This run uses the IHP SG13G2 PDK with a modified .lib file. The gates' delay, capacitance and power values were changed, so the results differ from those of the original IHP SG13G2. The other PDK files (.lef, .gds, wire RC) are unchanged.

File: src/rtl/mem_reader_pkg.sv
// mem_reader_pkg: shared state type, AXI response codes and default widths for mem_reader
package mem_reader_pkg;
  localparam int MR_DATA_W = 32;
  localparam int MR_ADDR_W = 9;
  localparam int MR_FIFO_DEPTH = 4;
  localparam logic [1:0] RESP_OKAY = 2'b00;
  localparam logic [1:0] RESP_SLVERR = 2'b10;
  typedef enum logic [1:0] {IDLE, ADDR, DATA, DRAIN} mr_state_t;
endpackage

File: src/rtl/mr_fifo.sv
// mr_fifo: synchronous FIFO whose head entry is read straight from storage registers
module mr_fifo #(
  parameter int W = 32,
  parameter int DEPTH = 4,
  localparam int AW = $clog2(DEPTH)
) (
  input  logic          clk,
  input  logic          reset,
  input  logic          push_i,
  input  logic [W-1:0]  push_data_i,
  input  logic          pop_i,
  output logic [W-1:0]  pop_data_o,
  output logic          full_o,
  output logic          empty_o,
  output logic [AW:0]   count_o
);
  logic [W-1:0] mem_q [DEPTH];
  logic [AW-1:0] wr_q, wr_d, rd_q, rd_d;
  logic [AW:0] cnt_q, cnt_d;
  logic do_push, do_pop;
  // a pop frees the head slot in the same cycle, so a full FIFO may accept a push alongside it
  always_comb begin
    do_pop = pop_i && cnt_q != '0;
    do_push = push_i && (!cnt_q[AW] || do_pop);
    wr_d = do_push ? wr_q + 1'b1 : wr_q;
    rd_d = do_pop ? rd_q + 1'b1 : rd_q;
    cnt_d = cnt_q + (AW+1)'(do_push) - (AW+1)'(do_pop);
    pop_data_o = mem_q[rd_q];
    full_o = cnt_q[AW];
    empty_o = cnt_q == '0;
    count_o = cnt_q;
  end
  // storage, pointers and occupancy; storage is cleared so the head reads zero out of reset
  always_ff @(posedge clk or posedge reset) begin
    if (reset) begin
      for (int i = 0; i < DEPTH; i++) mem_q[i] <= '0;
      wr_q <= '0;
      rd_q <= '0;
      cnt_q <= '0;
    end else begin
      if (do_push) mem_q[wr_q] <= push_data_i;
      wr_q <= wr_d;
      rd_q <= rd_d;
      cnt_q <= cnt_d;
    end
  end
endmodule

File: src/rtl/mem_reader.sv
// mem_reader: AXI4-Lite block reader streaming words out through a small FIFO; MEM_READER_LOOP_EN adds continuous looping with a stop input
module mem_reader
  import mem_reader_pkg::*;
#(
  parameter int DATA_W = MR_DATA_W,
  parameter int ADDR_W = MR_ADDR_W,
  parameter int FIFO_DEPTH = MR_FIFO_DEPTH
) (
  input  logic              clk,
  input  logic              reset,
  input  logic              start,
  input  logic [ADDR_W-1:0] base_addr,
  input  logic [ADDR_W:0]   count,
`ifdef MEM_READER_LOOP_EN
  input  logic              stop,
`endif
  output logic              busy,
  output logic              done,
  output logic              err,
  output logic [ADDR_W-1:0] araddr,
  output logic              arvalid,
  input  logic              arready,
  input  logic [DATA_W-1:0] rdata,
  input  logic [1:0]        rresp,
  input  logic              rvalid,
  output logic              rready,
  output logic [DATA_W-1:0] out_data,
  output logic              out_valid,
  input  logic              out_ready
);
  localparam int CW = $clog2(FIFO_DEPTH) + 1;
  mr_state_t state_q, state_d;
  logic [ADDR_W-1:0] addr_q, addr_d;
  logic [ADDR_W:0] rem_q, rem_d;
  logic err_q, err_d, done_q, done_d;
  logic fifo_full, fifo_empty;
  logic [CW-1:0] fifo_cnt;
  logic push, pop, last_beat;
`ifdef MEM_READER_LOOP_EN
  logic [ADDR_W-1:0] base_q, base_d;
  logic [ADDR_W:0] len_q, len_d;
  logic stop_q, stop_d;
`endif
  mr_fifo #(
    .W(DATA_W),
    .DEPTH(FIFO_DEPTH)
  ) u_fifo (
    .clk(clk),
    .reset(reset),
    .push_i(push),
    .push_data_i(rdata),
    .pop_i(pop),
    .pop_data_o(out_data),
    .full_o(fifo_full),
    .empty_o(fifo_empty),
    .count_o(fifo_cnt)
  );
  // state and transfer bookkeeping registers
  always_ff @(posedge clk or posedge reset) begin
    if (reset) begin
      state_q <= IDLE;
      addr_q <= '0;
      rem_q <= '0;
      err_q <= 1'b0;
      done_q <= 1'b0;
    end else begin
      state_q <= state_d;
      addr_q <= addr_d;
      rem_q <= rem_d;
      err_q <= err_d;
      done_q <= done_d;
    end
  end
`ifdef MEM_READER_LOOP_EN
  // region reload values and the pending stop request
  always_ff @(posedge clk or posedge reset) begin
    if (reset) begin
      base_q <= '0;
      len_q <= '0;
      stop_q <= 1'b0;
    end else begin
      base_q <= base_d;
      len_q <= len_d;
      stop_q <= stop_d;
    end
  end
`endif
  // next state: one outstanding read, FIFO slot checked before each address phase
  always_comb begin
    state_d = state_q;
    addr_d = addr_q;
    rem_d = rem_q;
    err_d = err_q;
    done_d = 1'b0;
`ifdef MEM_READER_LOOP_EN
    base_d = base_q;
    len_d = len_q;
    stop_d = stop_q | stop;
`endif
    last_beat = rem_q == {{ADDR_W{1'b0}}, 1'b1};
    unique case (state_q)
      IDLE: if (start) begin
        err_d = 1'b0;
        done_d = count == '0;
        if (count != '0) begin
          state_d = ADDR;
          addr_d = base_addr;
          rem_d = count;
`ifdef MEM_READER_LOOP_EN
          base_d = base_addr;
          len_d = count;
          stop_d = 1'b0;
`endif
        end
      end
      ADDR: if (arvalid && arready) state_d = DATA;
      DATA: if (rvalid) begin
        err_d = err_q | (rresp != RESP_OKAY);
        rem_d = rem_q - 1'b1;
        addr_d = addr_q + 1'b1;
`ifdef MEM_READER_LOOP_EN
        state_d = stop_d ? DRAIN : ADDR;
        if (!stop_d && last_beat) begin
          addr_d = base_q;
          rem_d = len_q;
        end
`else
        state_d = last_beat ? DRAIN : ADDR;
`endif
      end
      DRAIN: if (fifo_cnt == '0) begin
        state_d = IDLE;
        done_d = 1'b1;
      end
    endcase
  end
  // AXI handshakes, stream control and status derived from the current state
  always_comb begin
    arvalid = state_q == ADDR && !fifo_full;
    rready = state_q == DATA;
    busy = state_q != IDLE;
    araddr = addr_q;
    err = err_q;
    done = done_q;
    out_valid = !fifo_empty;
    push = rready && rvalid;
    pop = out_valid && out_ready;
  end
endmodule

File: config.mk
export PLATFORM = ihp-sg13g2
export DESIGN_NAME = mem_reader
export DESIGN_NICKNAME = d
export VERILOG_FILES = /design/src/rtl/mem_reader_pkg.sv /design/src/rtl/mr_fifo.sv /design/src/rtl/mem_reader.sv
export SDC_FILE = /design/constraint.sdc
export NUM_CORES = 1
export LEC_CHECK = 0
export ABC_AREA = 1
export BUFFER_PORTS_ARGS = -buffer_cell sg13g2_buf_2
export CORE_MARGIN = 24
export CORE_UTILIZATION = 55
export DETAILED_ROUTE_END_ITERATION = 7
export LIB_FILES = /design/modified/sg13g2_stdcell_typ_1p20V_25C.lib
export PLACE_DENSITY = 0.83
export SYNTH_ARGS = -nofsm -noshare
export SYNTH_HDL_FRONTEND = slang
export SYNTH_SLANG_ARGS = --single-unit
File: constraint.sdc
create_clock -name clk -period 4.4 [get_ports clk]
set_input_delay 0.22 -clock clk [delete_from_list [all_inputs] [get_ports clk]]
set_output_delay 0.22 -clock clk [all_outputs]
set_load 0.02 [all_outputs]
File: ihp-sg13g2_excerpts/config.mk
# Excerpt of ihp-sg13g2/config.mk
# The design's config.mk overrides what is set with ?=.
export DONT_USE_CELLS += \
sg13g2_lgcp_1 \
sg13g2_sighold \
sg13g2_slgcp_1 \
sg13g2_dfrbp_2
export IO_PLACER_V ?= Metal2
export IO_PLACER_H ?= Metal3
export CORE_MARGIN ?= 17.5
export PLACE_DENSITY ?= 0.65
export MIN_ROUTING_LAYER    ?= Metal2
export MAX_ROUTING_LAYER    ?= Metal5
File: ihp-sg13g2_excerpts/tech.lef
# Excerpt of ihp-sg13g2/lef/sg13g2_tech.lef
LAYER Metal2
  TYPE ROUTING ;
  DIRECTION VERTICAL ;
  PITCH 0.48 ;
  WIDTH 0.20 ;
END Metal2
LAYER Metal3
  TYPE ROUTING ;
  DIRECTION HORIZONTAL ;
  PITCH 0.42 ;
  WIDTH 0.20 ;
END Metal3
LAYER Metal4
  TYPE ROUTING ;
  DIRECTION VERTICAL ;
  PITCH 0.48 ;
  WIDTH 0.20 ;
END Metal4
LAYER Metal5
  TYPE ROUTING ;
  DIRECTION HORIZONTAL ;
  PITCH 0.42 ;
  WIDTH 0.20 ;
END Metal5
# Excerpt of ihp-sg13g2/lef/sg13g2_stdcell.lef
SITE CoreSite
  CLASS CORE ;
  SIZE 0.48 BY 3.78 ;
END CoreSite
File: ihp-sg13g2_excerpts/setRC.tcl
# Excerpt of ihp-sg13g2/setRC.tcl
# Resistance in kohm and capacitance in pF, per um of wire. Final timing uses extracted values instead.
set_layer_rc -layer Metal2 -resistance 2.53519E-03 -capacitance 1.69121E-04
set_layer_rc -layer Metal3 -resistance 1.54329E-03 -capacitance 1.82832E-04
set_layer_rc -layer Metal4 -resistance 6.31424E-04 -capacitance 1.66454E-04
set_layer_rc -layer Metal5 -resistance 6.84051E-04 -capacitance 8.57431E-05
set_wire_rc -signal -resistance 2.07259E-03 -capacitance 1.73072E-04
set_wire_rc -clock -resistance 2.48603E-03 -capacitance 1.44812E-04
File: ihp-sg13g2_excerpts/modified/cells.lib
/* modified .lib: these are not the original PDK's values */
/* Excerpt of the modified library that the flow read. It holds, for a selection of cell families,
   the type with the most total area after synthesis of run 1. Some cells of the worst setup path
   after synthesis of run 1 are included. Delay tables are given for some arcs of that path, cut to
   the rows and columns near its slews and loads. The other tables are samples, cut to their first
   index points. Other cells, attributes and tables are omitted. */
/* /design/modified/sg13g2_stdcell_typ_1p20V_25C.lib (modified) */
library (sg13g2_stdcell_typ_1p20V_25C) {
  delay_model : table_lookup;
  capacitive_load_unit (1,pf);
  leakage_power_unit : "1pW";
  time_unit : "1ns";
  voltage_unit : "1V";
  nom_voltage : 1.2;
  power_lut_template (POWER_7x7ds1) {
    variable_1 : input_transition_time;
    variable_2 : total_output_net_capacitance;
  }
  lu_table_template (TIMING_DELAY_7x7ds1) {
    variable_1 : input_net_transition;
    variable_2 : total_output_net_capacitance;
  }
  power_lut_template (passive_POWER_7x1ds1) {
    variable_1 : input_transition_time;
  }
  cell (sg13g2_a21oi_1) {
    area : 9.072;
    cell_leakage_power : 282.758;
    pin (Y) {
      direction : "output";
      function : "!((A1*A2)+B1)";
      max_capacitance : 0.3;
      timing () {
        related_pin : "A1";
        timing_sense : negative_unate;
        timing_type : combinational;
        cell_rise (TIMING_DELAY_7x7ds1) {
          index_1 ("0.0186, 0.0966, 0.174");
          index_2 ("0.001, 0.0234");
          values ( \
            "0.0403428, 0.153685", \
            "0.0624771, 0.181599", \
            "0.0745935, 0.205069" \
          );
        }
      }
    }
    pin (A1) {
      direction : "input";
      capacitance : 0.0029235;
    }
    pin (A2) {
      direction : "input";
      capacitance : 0.00295801;
    }
    pin (B1) {
      direction : "input";
      capacitance : 0.00279194;
    }
  }
  cell (sg13g2_and3_1) {
    area : 12.7008;
    cell_leakage_power : 400.387;
    pin (X) {
      direction : "output";
      function : "(A*B*C)";
      max_capacitance : 0.3;
      timing () {
        related_pin : "A";
        timing_sense : positive_unate;
        timing_type : combinational;
        cell_rise (TIMING_DELAY_7x7ds1) {
          index_1 ("0.0186, 0.0966, 0.174");
          index_2 ("0.001, 0.0234");
          values ( \
            "0.0764153, 0.140682", \
            "0.103445, 0.168145", \
            "0.123122, 0.189127" \
          );
        }
      }
    }
    pin (A) {
      direction : "input";
      capacitance : 0.00187643;
    }
    pin (B) {
      direction : "input";
      capacitance : 0.00186066;
    }
    pin (C) {
      direction : "input";
      capacitance : 0.00186664;
    }
  }
  cell (sg13g2_buf_1) {
    area : 7.2576;
    pin (X) {
      direction : "output";
      function : "A";
      max_capacitance : 0.3;
      timing () {
        related_pin : "A";
        timing_sense : positive_unate;
        timing_type : combinational;
        cell_rise (TIMING_DELAY_7x7ds1) {
          index_1 ("0.0186, 0.0966");
          index_2 ("0.001, 0.0234, 0.039, 0.0648");
          values ( \
            "0.0332996, 0.0772611, 0.106457, 0.154649", \
            "0.0555928, 0.0999828, 0.129226, 0.177342" \
          );
        }
      }
    }
    pin (A) {
      direction : "input";
      capacitance : 0.00212759;
    }
  }
  cell (sg13g2_buf_4) {
    area : 14.5152;
    cell_leakage_power : 748.926;
    pin (X) {
      direction : "output";
      function : "A";
      max_capacitance : 1.2;
    }
    pin (A) {
      direction : "input";
      capacitance : 0.00348002;
    }
  }
  cell (sg13g2_dfrbpq_1) {
    area : 48.9888;
    cell_leakage_power : 1066.98;
    pin (Q) {
      direction : "output";
      function : "IQ";
      max_capacitance : 0.3;
      timing () {
        related_pin : "CLK";
        timing_sense : non_unate;
        timing_type : rising_edge;
        cell_rise (TIMING_DELAY_7x7ds1) {
          index_1 ("0.0186, 0.0966");
          index_2 ("0.001, 0.0234");
          values ( \
            "0.101603, 0.144011", \
            "0.126024, 0.168806" \
          );
        }
      }
    }
    pin (CLK) {
      direction : "input";
      capacitance : 0.00240962;
      internal_power () {
        rise_power (passive_POWER_7x1ds1) {
          index_1 ("0.0186, 0.0966");
          values ( \
            "0.0145818, 0.0140719" \
          );
        }
      }
    }
    pin (D) {
      direction : "input";
      capacitance : 0.00123507;
    }
    pin (RESET_B) {
      direction : "input";
      capacitance : 0.00442539;
    }
    ff (IQ,IQN) {
      clear : "RESET_B'";
      clocked_on : "CLK";
      next_state : "D";
    }
  }
  cell (sg13g2_inv_1) {
    area : 5.4432;
    cell_leakage_power : 131.047;
    pin (Y) {
      direction : "output";
      function : "!(A)";
      max_capacitance : 0.3;
      timing () {
        related_pin : "A";
        timing_sense : negative_unate;
        timing_type : combinational;
        cell_rise (TIMING_DELAY_7x7ds1) {
          index_1 ("0.0186, 0.0966");
          index_2 ("0.001, 0.0234");
          values ( \
            "0.0131614, 0.054334", \
            "0.0254934, 0.0815226" \
          );
        }
      }
    }
    pin (A) {
      direction : "input";
      capacitance : 0.0025807;
    }
  }
  cell (sg13g2_mux2_1) {
    area : 18.144;
    cell_leakage_power : 613.384;
    pin (X) {
      direction : "output";
      function : "(!S*A0)+(S*A1)";
      max_capacitance : 0.3;
      timing () {
        related_pin : "A0";
        timing_sense : positive_unate;
        timing_type : combinational;
        cell_rise (TIMING_DELAY_7x7ds1) {
          index_1 ("0.0186, 0.0966, 0.174");
          index_2 ("0.001, 0.0234, 0.039");
          values ( \
            "0.0466575, 0.0883638, 0.114579", \
            "0.0676308, 0.109534, 0.135806", \
            "0.081903, 0.124333, 0.15069" \
          );
        }
      }
    }
    pin (A0) {
      direction : "input";
      capacitance : 0.00177955;
    }
    pin (A1) {
      direction : "input";
      capacitance : 0.00184615;
    }
    pin (S) {
      direction : "input";
      capacitance : 0.0032322;
    }
  }
  cell (sg13g2_nand2_1) {
    area : 7.2576;
    cell_leakage_power : 164.929;
    pin (Y) {
      direction : "output";
      function : "!(A*B)";
      max_capacitance : 0.3;
      timing () {
        related_pin : "A";
        timing_sense : negative_unate;
        timing_type : combinational;
        cell_rise (TIMING_DELAY_7x7ds1) {
          index_1 ("0.0186, 0.0966");
          index_2 ("0.001, 0.0234");
          values ( \
            "0.0174929, 0.0668824", \
            "0.0336533, 0.099725" \
          );
        }
      }
      internal_power () {
        related_pin : "B";
        rise_power (POWER_7x7ds1) {
          index_1 ("0.0186, 0.0966");
          index_2 ("0.001, 0.0234, 0.039");
          values ( \
            "0.00182224, 0.00196007, 0.00193701", \
            "0.00167973, 0.0018329, 0.00183776" \
          );
        }
      }
    }
    pin (A) {
      direction : "input";
      capacitance : 0.00204901;
    }
    pin (B) {
      direction : "input";
      capacitance : 0.00211447;
    }
  }
  cell (sg13g2_nor2_1) {
    area : 7.2576;
    cell_leakage_power : 214.772;
    pin (Y) {
      direction : "output";
      function : "!(A+B)";
      max_capacitance : 0.3;
      timing () {
        related_pin : "A";
        timing_sense : negative_unate;
        timing_type : combinational;
        cell_rise (TIMING_DELAY_7x7ds1) {
          index_1 ("0.0186, 0.0966, 0.174");
          index_2 ("0.001, 0.0234");
          values ( \
            "0.0377531, 0.155625", \
            "0.0590495, 0.183636", \
            "0.0706212, 0.208076" \
          );
        }
      }
    }
    pin (A) {
      direction : "input";
      capacitance : 0.00197644;
    }
    pin (B) {
      direction : "input";
      capacitance : 0.00189739;
    }
  }
  cell (sg13g2_o21ai_1) {
    area : 9.072;
    cell_leakage_power : 248.214;
    pin (Y) {
      direction : "output";
      function : "!((A1+A2)*B1)";
      max_capacitance : 0.3;
      timing () {
        related_pin : "A1";
        timing_sense : negative_unate;
        timing_type : combinational;
        cell_fall (TIMING_DELAY_7x7ds1) {
          index_1 ("0.0186, 0.0966");
          index_2 ("0.001, 0.0234");
          values ( \
            "0.0310496, 0.0947273", \
            "0.0490522, 0.118292" \
          );
        }
      }
      timing () {
        related_pin : "A2";
        timing_sense : negative_unate;
        timing_type : combinational;
        cell_rise (TIMING_DELAY_7x7ds1) {
          index_1 ("0.0186, 0.0966");
          index_2 ("0.001, 0.0234");
          values ( \
            "0.0391841, 0.144964", \
            "0.0588913, 0.168835" \
          );
        }
      }
      internal_power () {
        related_pin : "B1";
        rise_power (POWER_7x7ds1) {
          index_1 ("0.0186, 0.0966");
          index_2 ("0.001, 0.0234");
          values ( \
            "0.00234755, 0.00305944", \
            "0.00213496, 0.00273227" \
          );
        }
      }
    }
    pin (A1) {
      direction : "input";
      capacitance : 0.00286582;
    }
    pin (A2) {
      direction : "input";
      capacitance : 0.00283951;
    }
    pin (B1) {
      direction : "input";
      capacitance : 0.00272819;
    }
  }
  cell (sg13g2_xnor2_1) {
    area : 14.5152;
    cell_leakage_power : 301.889;
    pin (Y) {
      direction : "output";
      function : "!(A^B)";
      max_capacitance : 0.3;
      timing () {
        related_pin : "A";
        timing_sense : non_unate;
        timing_type : combinational;
        cell_rise (TIMING_DELAY_7x7ds1) {
          index_1 ("0.0186, 0.0966");
          index_2 ("0.001, 0.0234, 0.039");
          values ( \
            "0.0359014, 0.123034, 0.182389", \
            "0.0540789, 0.144265, 0.20386" \
          );
        }
      }
    }
    pin (A) {
      direction : "input";
      capacitance : 0.00393525;
    }
    pin (B) {
      direction : "input";
      capacitance : 0.00356182;
    }
  }
}
The following results are with the modified .lib, not the original.
After elaboration in Yosys (flattened, before gate mapping):

Index checks and enable logic that the tools add are counted.

* magnitude comparators: 3
* muxes and demuxes: 27
* bitwise gates (word level): 3
* equality and inequality tests: 9
* add/subtract/negate cells: 6
* reductions and logical operators: 21

Operators by type and width (count)
* $bwmux 128: 1
* $mux 32: 3
* $bmux 32 s2: 1
* $demux 32 s2: 1
* $mux 10: 3
* $mux 9: 3
* $pmux 10 s2: 1
* $pmux 9 s2: 1
* $mux 2: 6
* $eq 10x1->1 const B: 1
* $logic_not 10->1: 1
* $ne 2x2->1 const B: 5
* $reduce_bool 10->1: 1
* $sub 10x1->10 const B: 1
* $add 9x1->9 const B: 1
* $pmux 2 s4: 1
* $logic_and 1x1->1: 7
* $ge 3x3->1 const B: 2
* $not 2->3: 2
* $reduce_bool 2->1: 3
* $reduce_and 5->1: 1
* $add 2x1->2 const B: 2
* $eq 2x2->1 const B: 2
* $mux 1: 4
* 13 further kinds: 15

* register bits: 158
* logic and storage cells: 81
* bits of input ports: 59
* output and inout bits: 47

Longest topological paths before layout:

Gate-level depths: netlist of run 1.

* depth after elaboration: 8
* mapped depth: 11
* mapped depth without buffers: 10

Hierarchy:

Synthesis of run 1 repeated with hierarchy kept, for this count alone.

* cells, all modules: 913
* area, all modules: 14350.1 um2

By module, submodules not included
* mr_fifo: cells each 702, sequential area each 6613.5 um2, area each 11597.6 um2, times used 1
* mem_reader: cells each 211, sequential area each 1126.7 um2, area each 2752.4 um2, times used 1

Least setup slack after synthesis of run 1:

No wires, ideal clock.

* path kind: register -> output
* start point: register u_fifo.rd_q[0]
* end point: output out_data[25]
* required time: 4.180 ns
* arrival time: 0.520 ns
* buffers on the path: 3
* stages on the path, launching flop included: 6
* setup slack: 3.660 ns
* cell sequence: dfrbpq_1 -> buf_1 -> buf_1 -> buf_1 -> o21ai_1 -> o21ai_1

* longest elaborated chain between the ends: 4

RTL lines
* from (decl): RTL line mr_fifo.sv:18 `logic [AW-1:0] wr_q, wr_d, rd_q, rd_d;`
* from (signal assigned): RTL line mr_fifo.sv:43 `rd_q <= rd_d;`
* $not 2->3 (not written as such): RTL line mr_fifo.sv:28 `pop_data_o = mem_q[rd_q];`
* $bmux 32 s2: RTL line mr_fifo.sv:28
* $mux 32 (not written as such) (2 in series): RTL line mr_fifo.sv:28
* to (decl): RTL line mem_reader.sv:27 `output logic [DATA_W-1:0] out_data,`

No other way between the ends. The select of a mux whose other input is x is not followed.

Final worst setup path of run 1:

* start point: register u_fifo.rd_q[0]
* end point: output out_data[11]

Same word-level chain as after synthesis.

Use of the excerpt's cells after synthesis of run 1:

Instances and area
* dfrbpq_1: count 158, total area 7740.2 um2
* o21ai_1: count 295, total area 2676.2 um2
* nand2_1: count 160, total area 1161.2 um2
* inv_1: count 105, total area 571.5 um2
* buf_4: count 24, total area 348.4 um2
* nor2_1: count 41, total area 297.6 um2
* buf_1: count 24, total area 174.2 um2
* xnor2_1: count 8, total area 116.1 um2
* mux2_1: count 5, total area 90.7 um2
* a21oi_1: count 4, total area 36.3 um2
* and3_1: count 1, total area 12.7 um2
* other types (18): count 79, total area 1065.0 um2
* all cells: count 904, total area 14290.2 um2

Worst setup path after synthesis of run 1, arc by arc:

No wires, ideal clock.

* path kind: register -> output
* launch clock arrival: 0.0000 ns

Arcs
* dfrbpq_1: arc CLK to Q, edge in and out rise to rise, input slew 0.0000 ns, fanout 1, output load 0.0022 pF, cell delay 0.0980 ns, output arrival 0.0980 ns
* buf_1: arc A to X, edge in and out rise to rise, input slew 0.0140 ns, fanout 4, output load 0.0091 pF, cell delay 0.0479 ns, output arrival 0.1458 ns
* buf_1: arc A to X, edge in and out rise to rise, input slew 0.0314 ns, fanout 10, output load 0.0263 pF, cell delay 0.0864 ns, output arrival 0.2322 ns
* buf_1: arc A to X, edge in and out rise to rise, input slew 0.0773 ns, fanout 10, output load 0.0287 pF, cell delay 0.1043 ns, output arrival 0.3365 ns
* o21ai_1: arc A1 to Y, edge in and out rise to fall, input slew 0.0839 ns, fanout 1, output load 0.0027 pF, cell delay 0.0512 ns, output arrival 0.3878 ns
* o21ai_1: arc A2 to Y, edge in and out fall to rise, input slew 0.0287 ns, fanout 1, output load 0.0200 pF, cell delay 0.1319 ns, output arrival 0.5197 ns

* arrival time: 0.5197 ns
* required time: 4.1800 ns
* setup slack: 3.6603 ns

The following results are with the modified .lib, not the original.
==> results.txt, run 1 <==
The number of remaining DRC errors was 0. The logs give 20.0 mm for the detailed placement HPWL and 29 for the distinct cell type count after synthesis. The cell sitting at the root of the clock tree is a sg13g2_buf_8.

Maximum fanout along the worst path: 8. The routed length on Metal4 is 556 µm, and the final count of hold timing violations is 0. Measured along the x axis, the die boundary spans 209 µm. Once the floorplan was initialized, standard cells occupied 57.3% of the core. Achievable frequency: 783 MHz. 0 antenna diodes ended up in the layout.

Commonest non-fill, non-tap cell in the layout: sg13g2_o21ai_1. Setup violations remaining at the end of the flow were counted as 0. At the end of routability-driven placement, the weighted congestion stood at 0.484. Of the synthesized area, sequential elements account for 54.2%. The tools report the startpoint of the lowest-slack hold path as start. The synthesized instance count is 904. The clock insertion delay at the later pin of the skew report was 0.23 ns; the number of synthesis warnings was 1. Averaged over all synthesized cells, the footprint is 15.8 µm². In this run the count of I/O pins placed on the die edge is 106. The logs give 11.2 mm for the amount of wire on Metal3 after detailed routing and 0 for the remaining antenna violation count. The tools report the sum of overflow across all layers after global routing as 0. The first routing iteration left 381 violations. The logs give 0 for the initial antenna violation count and 1.68 mW for the net switching power figure. The utilization of the core after routing was 66.5%; the count of pins over their slew limit was 0. Measured along the y axis, the die boundary spans 209 µm. Data arrival at the endpoint of the critical path: 1.06 ns. TritonCTS built the clock tree. Excluding fillers, the count of instances in the completed layout stands at 1,098. The clock edge transition at the registers on the reported setup and hold paths was 0.02 ns. Clock tree synthesis inserted a total of 49 buffers. The startpoint identified for the worst register-to-register timing path is state_q[0]. The number of well taps came out at 0. Headroom to the max-slew limit came out at 90.4%. For the pin with the worst max-slew slack, the measured transition is 0.240 ns. Per report_power, the combinational group accounts for 24.6% of the total. The final reports fail on max-fanout violations.

The cell area after technology mapping is 0.0143 mm². In the final layout, the share of cells above drive strength 1 is 16.3%. For this run, the total global-route usage over all layers was measured as 7.97%. Before antenna repair, the detailed router went through 5 iterations.

The net count of the finished layout is 1,157. The type of the tightest min-delay check is in -> reg. The run finished, with violations left. In the layout the commonest cells are sg13g2_o21ai_1, sg13g2_nand2_1, sg13g2_dfrbpq_1. The worst slack on hold paths is 0.0991 ns.

Among all flip-flop cells after synthesis, the most frequent one is sg13g2_dfrbpq_1. In the finished design, the share of the clock period the worst path needs comes to 29.0%. The run gives 17 as the maximum number of pins on one net before global-route repair. After detailed routing, the number of vias per cell comes to 6.02. The signed area change from the synthesized netlist to the final layout came out at 15.9%. After synthesis the netlist holds a flip-flop and latch count of 158. The internal portion of the total power is 5.62 mW. After detailed routing, the total wire length is 26.6 mm. The H-tree was split into 5 levels. No sink is reached through more buffers than the 3 on the longest clock path. After clock tree synthesis, the flow added hold-fix buffers numbering 0. The clock network fraction of total power is 21.3%. The tools report the number of nets produced by synthesis as 963. The core region is 0.0249 mm².

For this design the static power due to leakage is 1230 nW. The share of total power consumed by net switching is 23.1%, and the number of buffer cells added on primary ports is 105. The beginning of the critical path was u_fifo.rd_q[0]. On the final layout, the worst clock skew is 0.00436 ns. For the worst setup path, the data required time is 4.18 ns. The run gives 54.1% as the proportion of power drawn by flip-flops and latches. The max-fanout violation count came out at 1.

In this run, placement finished with an instance count of 1,047. The run gives 6,629 as the number of global-route vias before repair. The first global-routing pass estimated 42.1 mm of wire. STA classifies the critical path startpoint as a register.

The cell row count came out at 41. The average wire per standard cell was 24.2 µm. The filler cell count is 1,210. The tools report the type of destination of the critical path as an output pin. The run gives 158 as the clock sink total. For this block, wires on Metal2 add up to 14.8 mm.

After routing, the total negative slack on setup checks comes to 0 ns. The tool flagged a number of max-cap violations equal to 0. In this run, post-CTS repair resized a total of 0 instances.

Setup repair after global routing left no endpoint under its margin. The time the final worst path needs with I/O delays and setup is 1.28 ns, and the power density relative to cell area is 441 mW/mm². The number of buffers added for setup after CTS is 0.

The tools report the peak supply drop as 7290 µV. The die covers 0.0438 mm². The final route contains 6,605 vias. The critical path is of the reg -> out type.
[registers in the layout (all words and copies together), names as in the netlist]
| signal | count |
|---|---|
| araddr | 9 |
| state_q | 2 |
| u_fifo.mem_q | 128 |
| done | 1 |
| u_fifo.wr_q | 2 |
| err | 1 |
| rem_q | 10 |
| u_fifo.rd_q | 2 |
| u_fifo.count_o | 3 |
[worst paths after layout]
path / depth (start not counted) / to / slack (ns)
max in group asynchronous: 7 / u_fifo.mem_q[86] / 3.52
worst min register to register: 2 / u_fifo.mem_q[109] / 0.18
worst max register to register: 11 / u_fifo.mem_q[44] / 3.26
min in group asynchronous: 2 / u_fifo.mem_q[67] / 0.19
worst max-delay path: 10 / out_data[11] / 3.12
worst min-delay path: 2 / err / 0.1
[power by group through the flow]
stage / registers [mW] / clock network, mW / logic [mW]
after floorplan: 3.92 / 0 / 1.27
after global placement: 3.95 / 0 / 1.73
after detailed placement: 3.96 / 0 / 1.78
after CTS: 3.95 / 1.56 / 1.81
after global routing: 4.00 / 1.62 / 2.01
final: 3.95 / 1.56 / 1.79
[routing by layer]
layer   GRT usage (%)  vias up  share of wire [%]
Metal1              -     3459                  -
Metal3           12.2      134                 42
Metal4              0        0                2.1
Metal2           20.6     3012                 56
Metal5              0        -                  0
[cell families after synthesis]
family | count (synthesis) | synth area share (%)
compound gates | 301 | 19.1
simple gates | 260 | 14.4
buf+inv | 169 | 10.6
flops | 158 | 54.2
xor+xnor | 11 | 1.12
mux | 5 | 0.635
[through the flow]
step | area (µm²) | worst slack, ns | power, mW
detailed placement | 15100 | 3.22 | 5.74
CTS | 16600 | 3.11 | 7.32
floorplan | 14300 | 2.62 | 5.19
global placement | 15100 | 3.26 | 5.68
finish | 16600 | 3.12 | 7.30
global route | 16600 | 3.01 | 7.63
[critical path: stages, from the launching register on]
cell	delay [ns]
sg13g2_dfrbpq_1	0.11
sg13g2_inv_1	0.04
sg13g2_buf_1	0.11
sg13g2_buf_1	0.13
sg13g2_buf_1	0.13
sg13g2_buf_1	0.11
sg13g2_o21ai_1	0.04
sg13g2_inv_1	0.02
sg13g2_o21ai_1	0.03
sg13g2_o21ai_1	0.03
sg13g2_buf_2	0.08
[cells in the mapped netlist (6+ instances only)]
master / n / area share (%)
sg13g2_buf_4: 24 / 2.4
sg13g2_o21ai_1: 295 / 19
sg13g2_dfrbpq_1: 158 / 54
sg13g2_nand3_1: 20 / 1.3
sg13g2_nand2_1: 160 / 8.1
sg13g2_buf_1: 24 / 1.2
sg13g2_xnor2_1: 8 / 0.81
sg13g2_nand2_2: 17 / 1.3
sg13g2_buf_8: 6 / 0.99
sg13g2_inv_1: 105 / 4.0
sg13g2_nor2_1: 41 / 2.1
[final cells by class]
class	instances	area (µm²)	area share, %
inverters	107	593	3.58
clock buffers	49	1500	9.08
repair buffers	205	1680	10.1
flip-flops and latches	158	7740	46.7
multi-input cells	577	5040	30.4
clock inverters	2	10.9	0.0657
Power figures use the tool's default switching activity.
==> inputs of run 2 (changes only) <==
- ABC_AREA: 1 -> 0
- PLACE_DENSITY: 0.83 -> 0.84
- clock period: 4.4 -> 1.3 ns (I/O delays scaled with it)
The following results are with the modified .lib, not the original.
==> run 2 against run 1 <==
  * The run still ends with max-fanout violations unresolved
  * Largest cell class unchanged
  * Combinational power grew to 3.7 times the previous value
  * Critical endpoint is now u_fifo.mem_q[98]
  * Flip-flop and latch count is the same
  * Non-clock buffer count grew 14
  * Worst hold slack lost 0.093 ns
  * Via count shrank 18%
  * Total power grew to 3.5 times the previous value
  * Design area grew 1.8%
==> results.txt, run 2 <==
The run finished, with violations left. The checks that failed: max-fanout violations. The leakage power figure came out at 1250 nW.

Setup repair after global routing left no endpoint under its margin. The die extent in y was 206 µm. The number of flip-flops in the largest register came out at 128. Leaving out fill and tap cells, the most frequent cell in the layout is sg13g2_dfrbpq_1. The worst slack on hold paths is 0.00585 ns, and the number of buffer cells added on primary ports is 105. Counting every net in the synthesized netlist gives 615.

Measured in cells, the most critical reg-to-reg path has a length of 7. A synthesized cell averages 24.8 µm². The run gives 1 as the number of synthesis warnings. In this run the clock root is driven by a sg13g2_buf_8. The clock sink total was 158; the filler cell count was 976. In this run, the number of DRC markers left after iteration 0 of detailed routing was 407. TritonCTS built the clock tree. The max-fanout violation count is 1, and the proportion of netlist area held by the largest area contributor is 56.1%. Data on the critical path is required at its endpoint by 1.45 ns. Remaining antenna violation count: 0.

Compared with the post-synthesis result, the final layout area differs by 22.2%. During I/O placement, the number of pins put on the boundary was 106. STA classifies the critical path startpoint as a register. The worst hold path belongs to the class in -> reg.

The tools report the antenna cell count as 0. For the final standard cell count with taps included and fillers excluded, the log shows 778. The area of the placeable core is 0.0245 mm². The average wire per standard cell was 35.0 µm; the number of remaining DRC errors was 0. Leaving out fill and tap cells, the most frequent cells in the layout are sg13g2_dfrbpq_1, sg13g2_mux2_1, sg13g2_buf_2.

Counting I/O delays and the setup requirement, the final critical path takes 1.14 ns. For the worst-skew pair, the clock arrives at the later sink with an insertion delay of 0.23 ns. The worst setup path is of the reg -> reg kind.

The total vias in the final route came out at 5,407. The power density relative to cell area is 1540 mW/mm². Counting the buffers created by CTS gives 49. Between clock sinks in the finished design, the worst skew comes to 0.00934 ns. VDD sags by at most 19,500 µV. The clock edge transition at the registers on the reported setup and hold paths was 0.02 ns. The logs give 4 for the detailed-routing iteration count for the pre-antenna-repair pass and 3 for the buffer levels on the longest clock path. The worst setup path is captured at a register. Gates resized during post-CTS repair numbered 0. The initial antenna violation count was 0. The final count of hold timing violations is 0. The fraction of layout cells with a size suffix above 1 works out to 22.6%. Entering global routing, the biggest net connects 17 pins.

The die covers 0.0426 mm². The x dimension of the die is 206 µm, and the data arrival at the endpoint of the critical path is 1.29 ns. Largest area contributor in the synthesized netlist: sg13g2_dfrbpq_1. The detailed placement HPWL came out at 19.8 mm.

The logs give 0 ns for the setup total negative slack and 56.4% for the effective utilization at floorplan. The clock tree synthesis step divided the H-tree into 5 levels. Along the worst path, the maximum fanout reaches 8. Routability-driven placement finished with a final weighted congestion of 0.545. The placed instance count is 689. The run gives 0 as the number of max-cap violations. At the pin with the least slew margin, the transition time is 0.243 ns.

The run gives 41 as the cell row count. The share of synthesized area occupied by flip-flops and latches was 56.1%; the minimum setup slack in the final design was 0.161 ns. For the number of global-route vias before repair, the log shows 5,799.

The routed design has 27.2 mm of wire. In this run the tightest slew margin relative to its limit is 90.3%. Among all cell types in the netlist, the one instantiated most often is sg13g2_dfrbpq_1. The first global-routing pass estimated 42.2 mm of wire.

After detailed routing, the number of vias per cell comes to 6.95. The number of cells traversed by the worst hold path works out to 3. Counting flops and latches in the post-synthesis netlist gives 158. For the distinct cell type count after synthesis, the log shows 34. Utilization of the core after routing: 68.9%. The tools report the hold-fix buffer count after cts as 38. After technology mapping, the gate count stands at 556. The run gives 0 as the number of well taps. By count the netlist is led by sg13g2_dfrbpq_1, sg13g2_mux2_1, sg13g2_mux4_1.

The count of pins over their slew limit is 0. The total overflow left after global routing is 0. OpenSTA, run right after detailed placement, puts the worst setup slack at 0.172 ns. The tools report the achievable frequency as 878 MHz. By area the synthesized netlist is led by sg13g2_dfrbpq_1, sg13g2_mux2_1, sg13g2_mux4_1, sg13g2_buf_8, sg13g2_o21ai_1. After clock tree synthesis, the setup repair step added 0 buffers. Global-route usage over all layers: 8.66%. For the number of failing setup endpoints in the final timing report, the log shows 0. The run gives 837 as the number of nets in the layout. Among all flip-flop cells after synthesis, the most frequent one is sg13g2_dfrbpq_1. The tools report the cell area after technology mapping as 0.0138 mm². Counting flops per register, the top entry is u_fifo.mem_q.

The final clock period utilization by the worst path is 87.6%.
## run 2: metrics by stage
| step | power [mW] | cell area (µm²) |
|---|---|---|
| floorplan | 18.5 | 13800 |
| global placement | 20.2 | 14700 |
| detailed placement | 20.5 | 14700 |
| CTS | 25.9 | 16900 |
| global route | 26.8 | 16900 |
| finish | 25.9 | 16900 |
## run 2: final cells by class
cell class | instances | area [µm²] | share of cell area (%)
inverters | 19 | 107 | 0.635
clock buffers | 49 | 1500 | 8.92
flip-flops and latches | 158 | 7740 | 45.9
repair buffers | 219 | 2140 | 12.7
clock inverters | 2 | 10.9 | 0.0646
multi-input cells | 331 | 5360 | 31.8
## run 2: cell families after synthesis
group                     share of synthesized area (%)
xor gates and xnor gates                          0.526
AOI/OAI and AO/OA                                  5.29
buffers and inverters                              5.05
and+or+nand+nor                                    7.08
DFF                                                56.1
muxes                                              25.9
## run 2: final timing paths
path	startpoint	end	slack [ns]
setup / recovery	state_q[0]	u_fifo.mem_q[98]	0.16
hold / removal	rvalid	u_fifo.wr_q[1]	0.006
setup reg to reg	state_q[0]	u_fifo.mem_q[98]	0.16
hold reg to reg	u_fifo.mem_q[121]	u_fifo.mem_q[121]	0.19
max in group asynchronous	reset	u_fifo.mem_q[12]	0.61
min in group asynchronous	reset	u_fifo.mem_q[123]	0.25
## run 2: power breakdown
group,switching [mW],internal (mW)
registers,0.889,13.0
logic,2.65,4.03
clock network,1.51,3.78
## run 2: layer usage
layer / vias to the layer above / track usage, % / wire (µm)
Metal4: 0 / 0.0731 / 823
Metal2: 2598 / 23.4 / 15400
Metal1: 2655 / - / -
Metal3: 154 / 12.4 / 11000
Metal5: - / 0 / 0
## run 2: critical path, cell delays in order (launching register included)
cell	delay [ns]
sg13g2_dfrbpq_1	0.15
sg13g2_nand2b_1	0.16
sg13g2_inv_2	0.07
sg13g2_nand3_1	0.17
sg13g2_nor3_2	0.17
sg13g2_buf_1	0.13
sg13g2_buf_2	0.11
sg13g2_mux2_1	0.11
==> inputs of run 3 (changes only) <==
- SYNTH_HIERARCHICAL: default -> 1
The following results are with the modified .lib, not the original.
==> run 3 against run 2 <==
  * The run still ends with max-fanout violations unresolved
  * Maximum frequency up 4.9%
  * Largest cell class unchanged
  * Via count is 3.0% lower
  * Design area fell by 0.54%
  * First-iteration DRC count down 33%
  * Global-route usage fell by 0.36 points
  * Clock skew decreased by 0.0042 ns
  * Die area decreased by 0.66%
  * Clock power shrank 0.9%
  * Flip-flop and latch count is the same
  * Critical path depth unchanged
  * Highest routed layer is now Metal5
==> results.txt, run 3 <==
The tools report the distinct cell type count after synthesis as 37. Commonest non-fill, non-tap cell in the layout: sg13g2_dfrbpq_1. The final standard cell count with taps included and fillers excluded was 772; the count of pins over their slew limit was 0. The clock drives 158 sinks. The number of clock buffers added by TritonCTS is 49. In this run the critical register-to-register path is launched from u_fifo/count_o[2]. The tools report the global-route usage over all layers as 8.30%. The logs give 0 for the final count of hold timing violations and 20.9% for the Metal2 track demand over resource. The time the final worst path needs with I/O delays and setup was 1.09 ns; the max-fanout violation count was 1. After synthesis the netlist holds a flip-flop and latch count of 158. STA classifies the critical path startpoint as a register. For the pin with the worst max-slew slack, the measured transition is 0.222 ns.

Each instance of the synthesized netlist takes up on average 25.5 µm². The checks that failed: max-fanout violations. The largest area contributor in the synthesized netlist was sg13g2_dfrbpq_1. Proportion of netlist area held by the largest area contributor: 56.6%. The critical path ends at u_fifo/mem_q[53]. Layer with the highest usage: Metal2. The die outline area came out at 0.0423 mm². The most used flip-flop cell after synthesis is sg13g2_dfrbpq_1.

After clock tree synthesis, the clock-pin slew on the worst setup and hold paths is 0.02 ns. Data on the critical path is required at its endpoint by 1.45 ns. The worst setup path is captured at a register.

The number of failing setup endpoints in the final timing report is 0. In the routed design, unresolved DRC markers number 0. The total area inside the core boundary comes to 0.0244 mm².

The flow inserted 0 tap cells. 106 I/O pins were placed. The final layout contains routed wiring with a total length of 26.1 mm.

Across the VDD grid, the largest voltage drop is 10,300 µV. The number of flip-flops in the largest register is 128. The run gives 4 as the number of synthesis warnings. Total vias in the final route: 5,243. Setup slack on the worst reg-to-reg path comes out at 0.21 ns. At the end of the flow, the number of nets in the layout was 831.

The detailed placement HPWL came out at 18.8 mm. The repair_antennas step left the layout with diodes totalling 0. The run gives 921 MHz as the achievable frequency. The tools report the effective utilization at floorplan as 56.0%. In the final layout, the share of cells above drive strength 1 is 22.9%.

Setup total negative slack on the finished layout was measured at 0 ns. The tightest hold path in the finished design has a slack of 0.0191 ns. In this run the worst setup path begins at u_fifo/count_o[2].

The initial antenna violation count was 0. The share of synthesized area occupied by flip-flops and latches is 56.6%, and the detail-routed via count per cell is 6.79. Global routing finished with a remaining overflow of 0.

The average wire per standard cell was 33.8 µm. The H-tree was split into 5 levels. The tools report the capture instance of the worst register-to-register path as u_fifo/mem_q[53]. The run gives 596 as the number of nets produced by synthesis. The run finished, with violations left. In this run the vertical extent of the chip is 206 µm. In this run the worst hold path is classified as in -> reg.

The number of global-route vias before repair was 5,559. The maximum fanout along the worst path works out to 8. By area the synthesized netlist is led by sg13g2_dfrbpq_1, sg13g2_mux2_1, sg13g2_mux4_1, sg13g2_o21ai_1, sg13g2_mux2_2.

Measured in cells, the most critical reg-to-reg path has a length of 7. Setup repair after global routing left no endpoint under its margin. Global routing used 13.2% of the available Metal3 tracks. The tools report the clock tree skew after final layout as 0.00514 ns.

The tools report the synthesized instance count as 537. Dividing the final minimum period by the clock period gives 83.5%. In the post-synthesis netlist, the cell with the most instances is sg13g2_dfrbpq_1. In this run the tool buffered the top-level ports with 105 buffer cells. The remaining antenna violation count was 0.

The number of max-cap violations was 0. The tools report the clock root buffer as sg13g2_buf_8. The logs give 0.215 ns for the setup slack at placement and 0.0137 mm² for the cell area after technology mapping.

At the worst endpoint, the arrival time is 1.23 ns. Entering global routing, the biggest net connects 17 pins. The floorplan has 41 rows. The critical path is of the reg -> reg type. The logs give 0.23 ns for the clock insertion delay at the later pin of the skew report and 3 for the buffer levels on the longest clock path. Relative to the synthesized area, the layout overhead comes to 22.6%. The die is 206 µm wide. The worst path meets setup with 0.214 ns of slack.

Power spread over the standard cell area amounts to 1380 mW/mm². The logs give 0 for the number of buffers added for setup after CTS and 0.580 for the global placement routability congestion. In this run the static leakage power is 1240 nW. The logs give 4 for the detailed-routing iteration count for the pre-antenna-repair pass and 973 for the filler cell count. The detailed router finished its first iteration with 274 violations.

In the layout the commonest cells are sg13g2_dfrbpq_1, sg13g2_mux2_1, sg13g2_buf_2. The register name with the most flops is u_fifo/mem_q. Ranked by instance count, the synthesized netlist is headed by sg13g2_dfrbpq_1, sg13g2_mux2_1, sg13g2_o21ai_1. The run gives 674 as the placed instance count. Headroom to the max-slew limit came out at 91.2%.

For this run, global-route usage on Metal4 was measured as 0%. TritonCTS built the clock tree. The first global-routing pass estimated 40.3 mm of wire.
[run 3: final cells by class]
type                            count  area [µm²]  share of cell area [%]
Sequential cell                   158        7740                    46.2
Multi-Input combinational cell    327        5200                    31.0
Timing Repair Buffer              221        2220                    13.3
Clock buffer                       49        1500                    8.97
Inverter                           15        83.5                   0.498
Clock inverter                      2        10.9                  0.0649
[run 3: cell families after synthesis]
family	after synthesis	share of synthesized area, %
AO/OA/AOI/OAI	79	5.50
XOR/XNOR	4	0.425
buffers and inverters	52	5.35
flip-flops	158	56.6
multiplexers	162	26.3
AND/OR/NAND/NOR	82	5.80
[run 3: report_power, final]
group	switching, mW	total [mW]	internal (mW)
combinational	1.74	4.91	3.17
sequential	0.729	12.9	12.2
clock	1.47	5.25	3.78
total	3.94	23.1	19.2
[run 3: how the worst min path moves through the flow]
stage,endpoint,cells past startpoint,start,slack (ns)
after floorplan,done,2,start,0.14
after global placement,rem_q[9],2,rem_q[9],0.17
after detailed placement,done,3,start,0.18
after CTS,err,3,rresp[0],0.0002
after global routing,rem_q[8],3,count[8],0.01
final,err,3,rresp[0],0.02
[run 3: timing repair]
item                      4_1_cts  5_1_grt
hold buffers                   47        0
hold endpoints to repair      142        0
resized for setup               0        0
[run 3: worst max-delay path, cell delays in order (launching register included)]
cell and delay [ns]:
sg13g2_dfrbpq_1 0.15, sg13g2_nor3_1 0.07, sg13g2_nor2b_1 0.15, sg13g2_nand2b_2 0.11
sg13g2_nand4_1 0.18, sg13g2_buf_1 0.13, sg13g2_buf_1 0.12, sg13g2_mux2_1 0.11
[run 3: stage by stage]
| stage | power [mW] | utilization [%] | instance area, µm² |
|---|---|---|---|
| after floorplan | 16.4 | - | 13700 |
| after global placement | 17.5 | 59.4 | 14500 |
| after detailed placement | 17.8 | 59.4 | 14500 |
| after CTS | 23.1 | 68.7 | 16800 |
| after global routing | 23.8 | 68.7 | 16800 |
| final | 23.1 | 68.7 | 16800 |
[run 3: layer usage]
layer | vias up | routed length [µm]
Metal4 | 6 | 601
Metal5 | - | 23
Metal3 | 134 | 11700
Metal1 | 2613 | -
Metal2 | 2490 | 13800
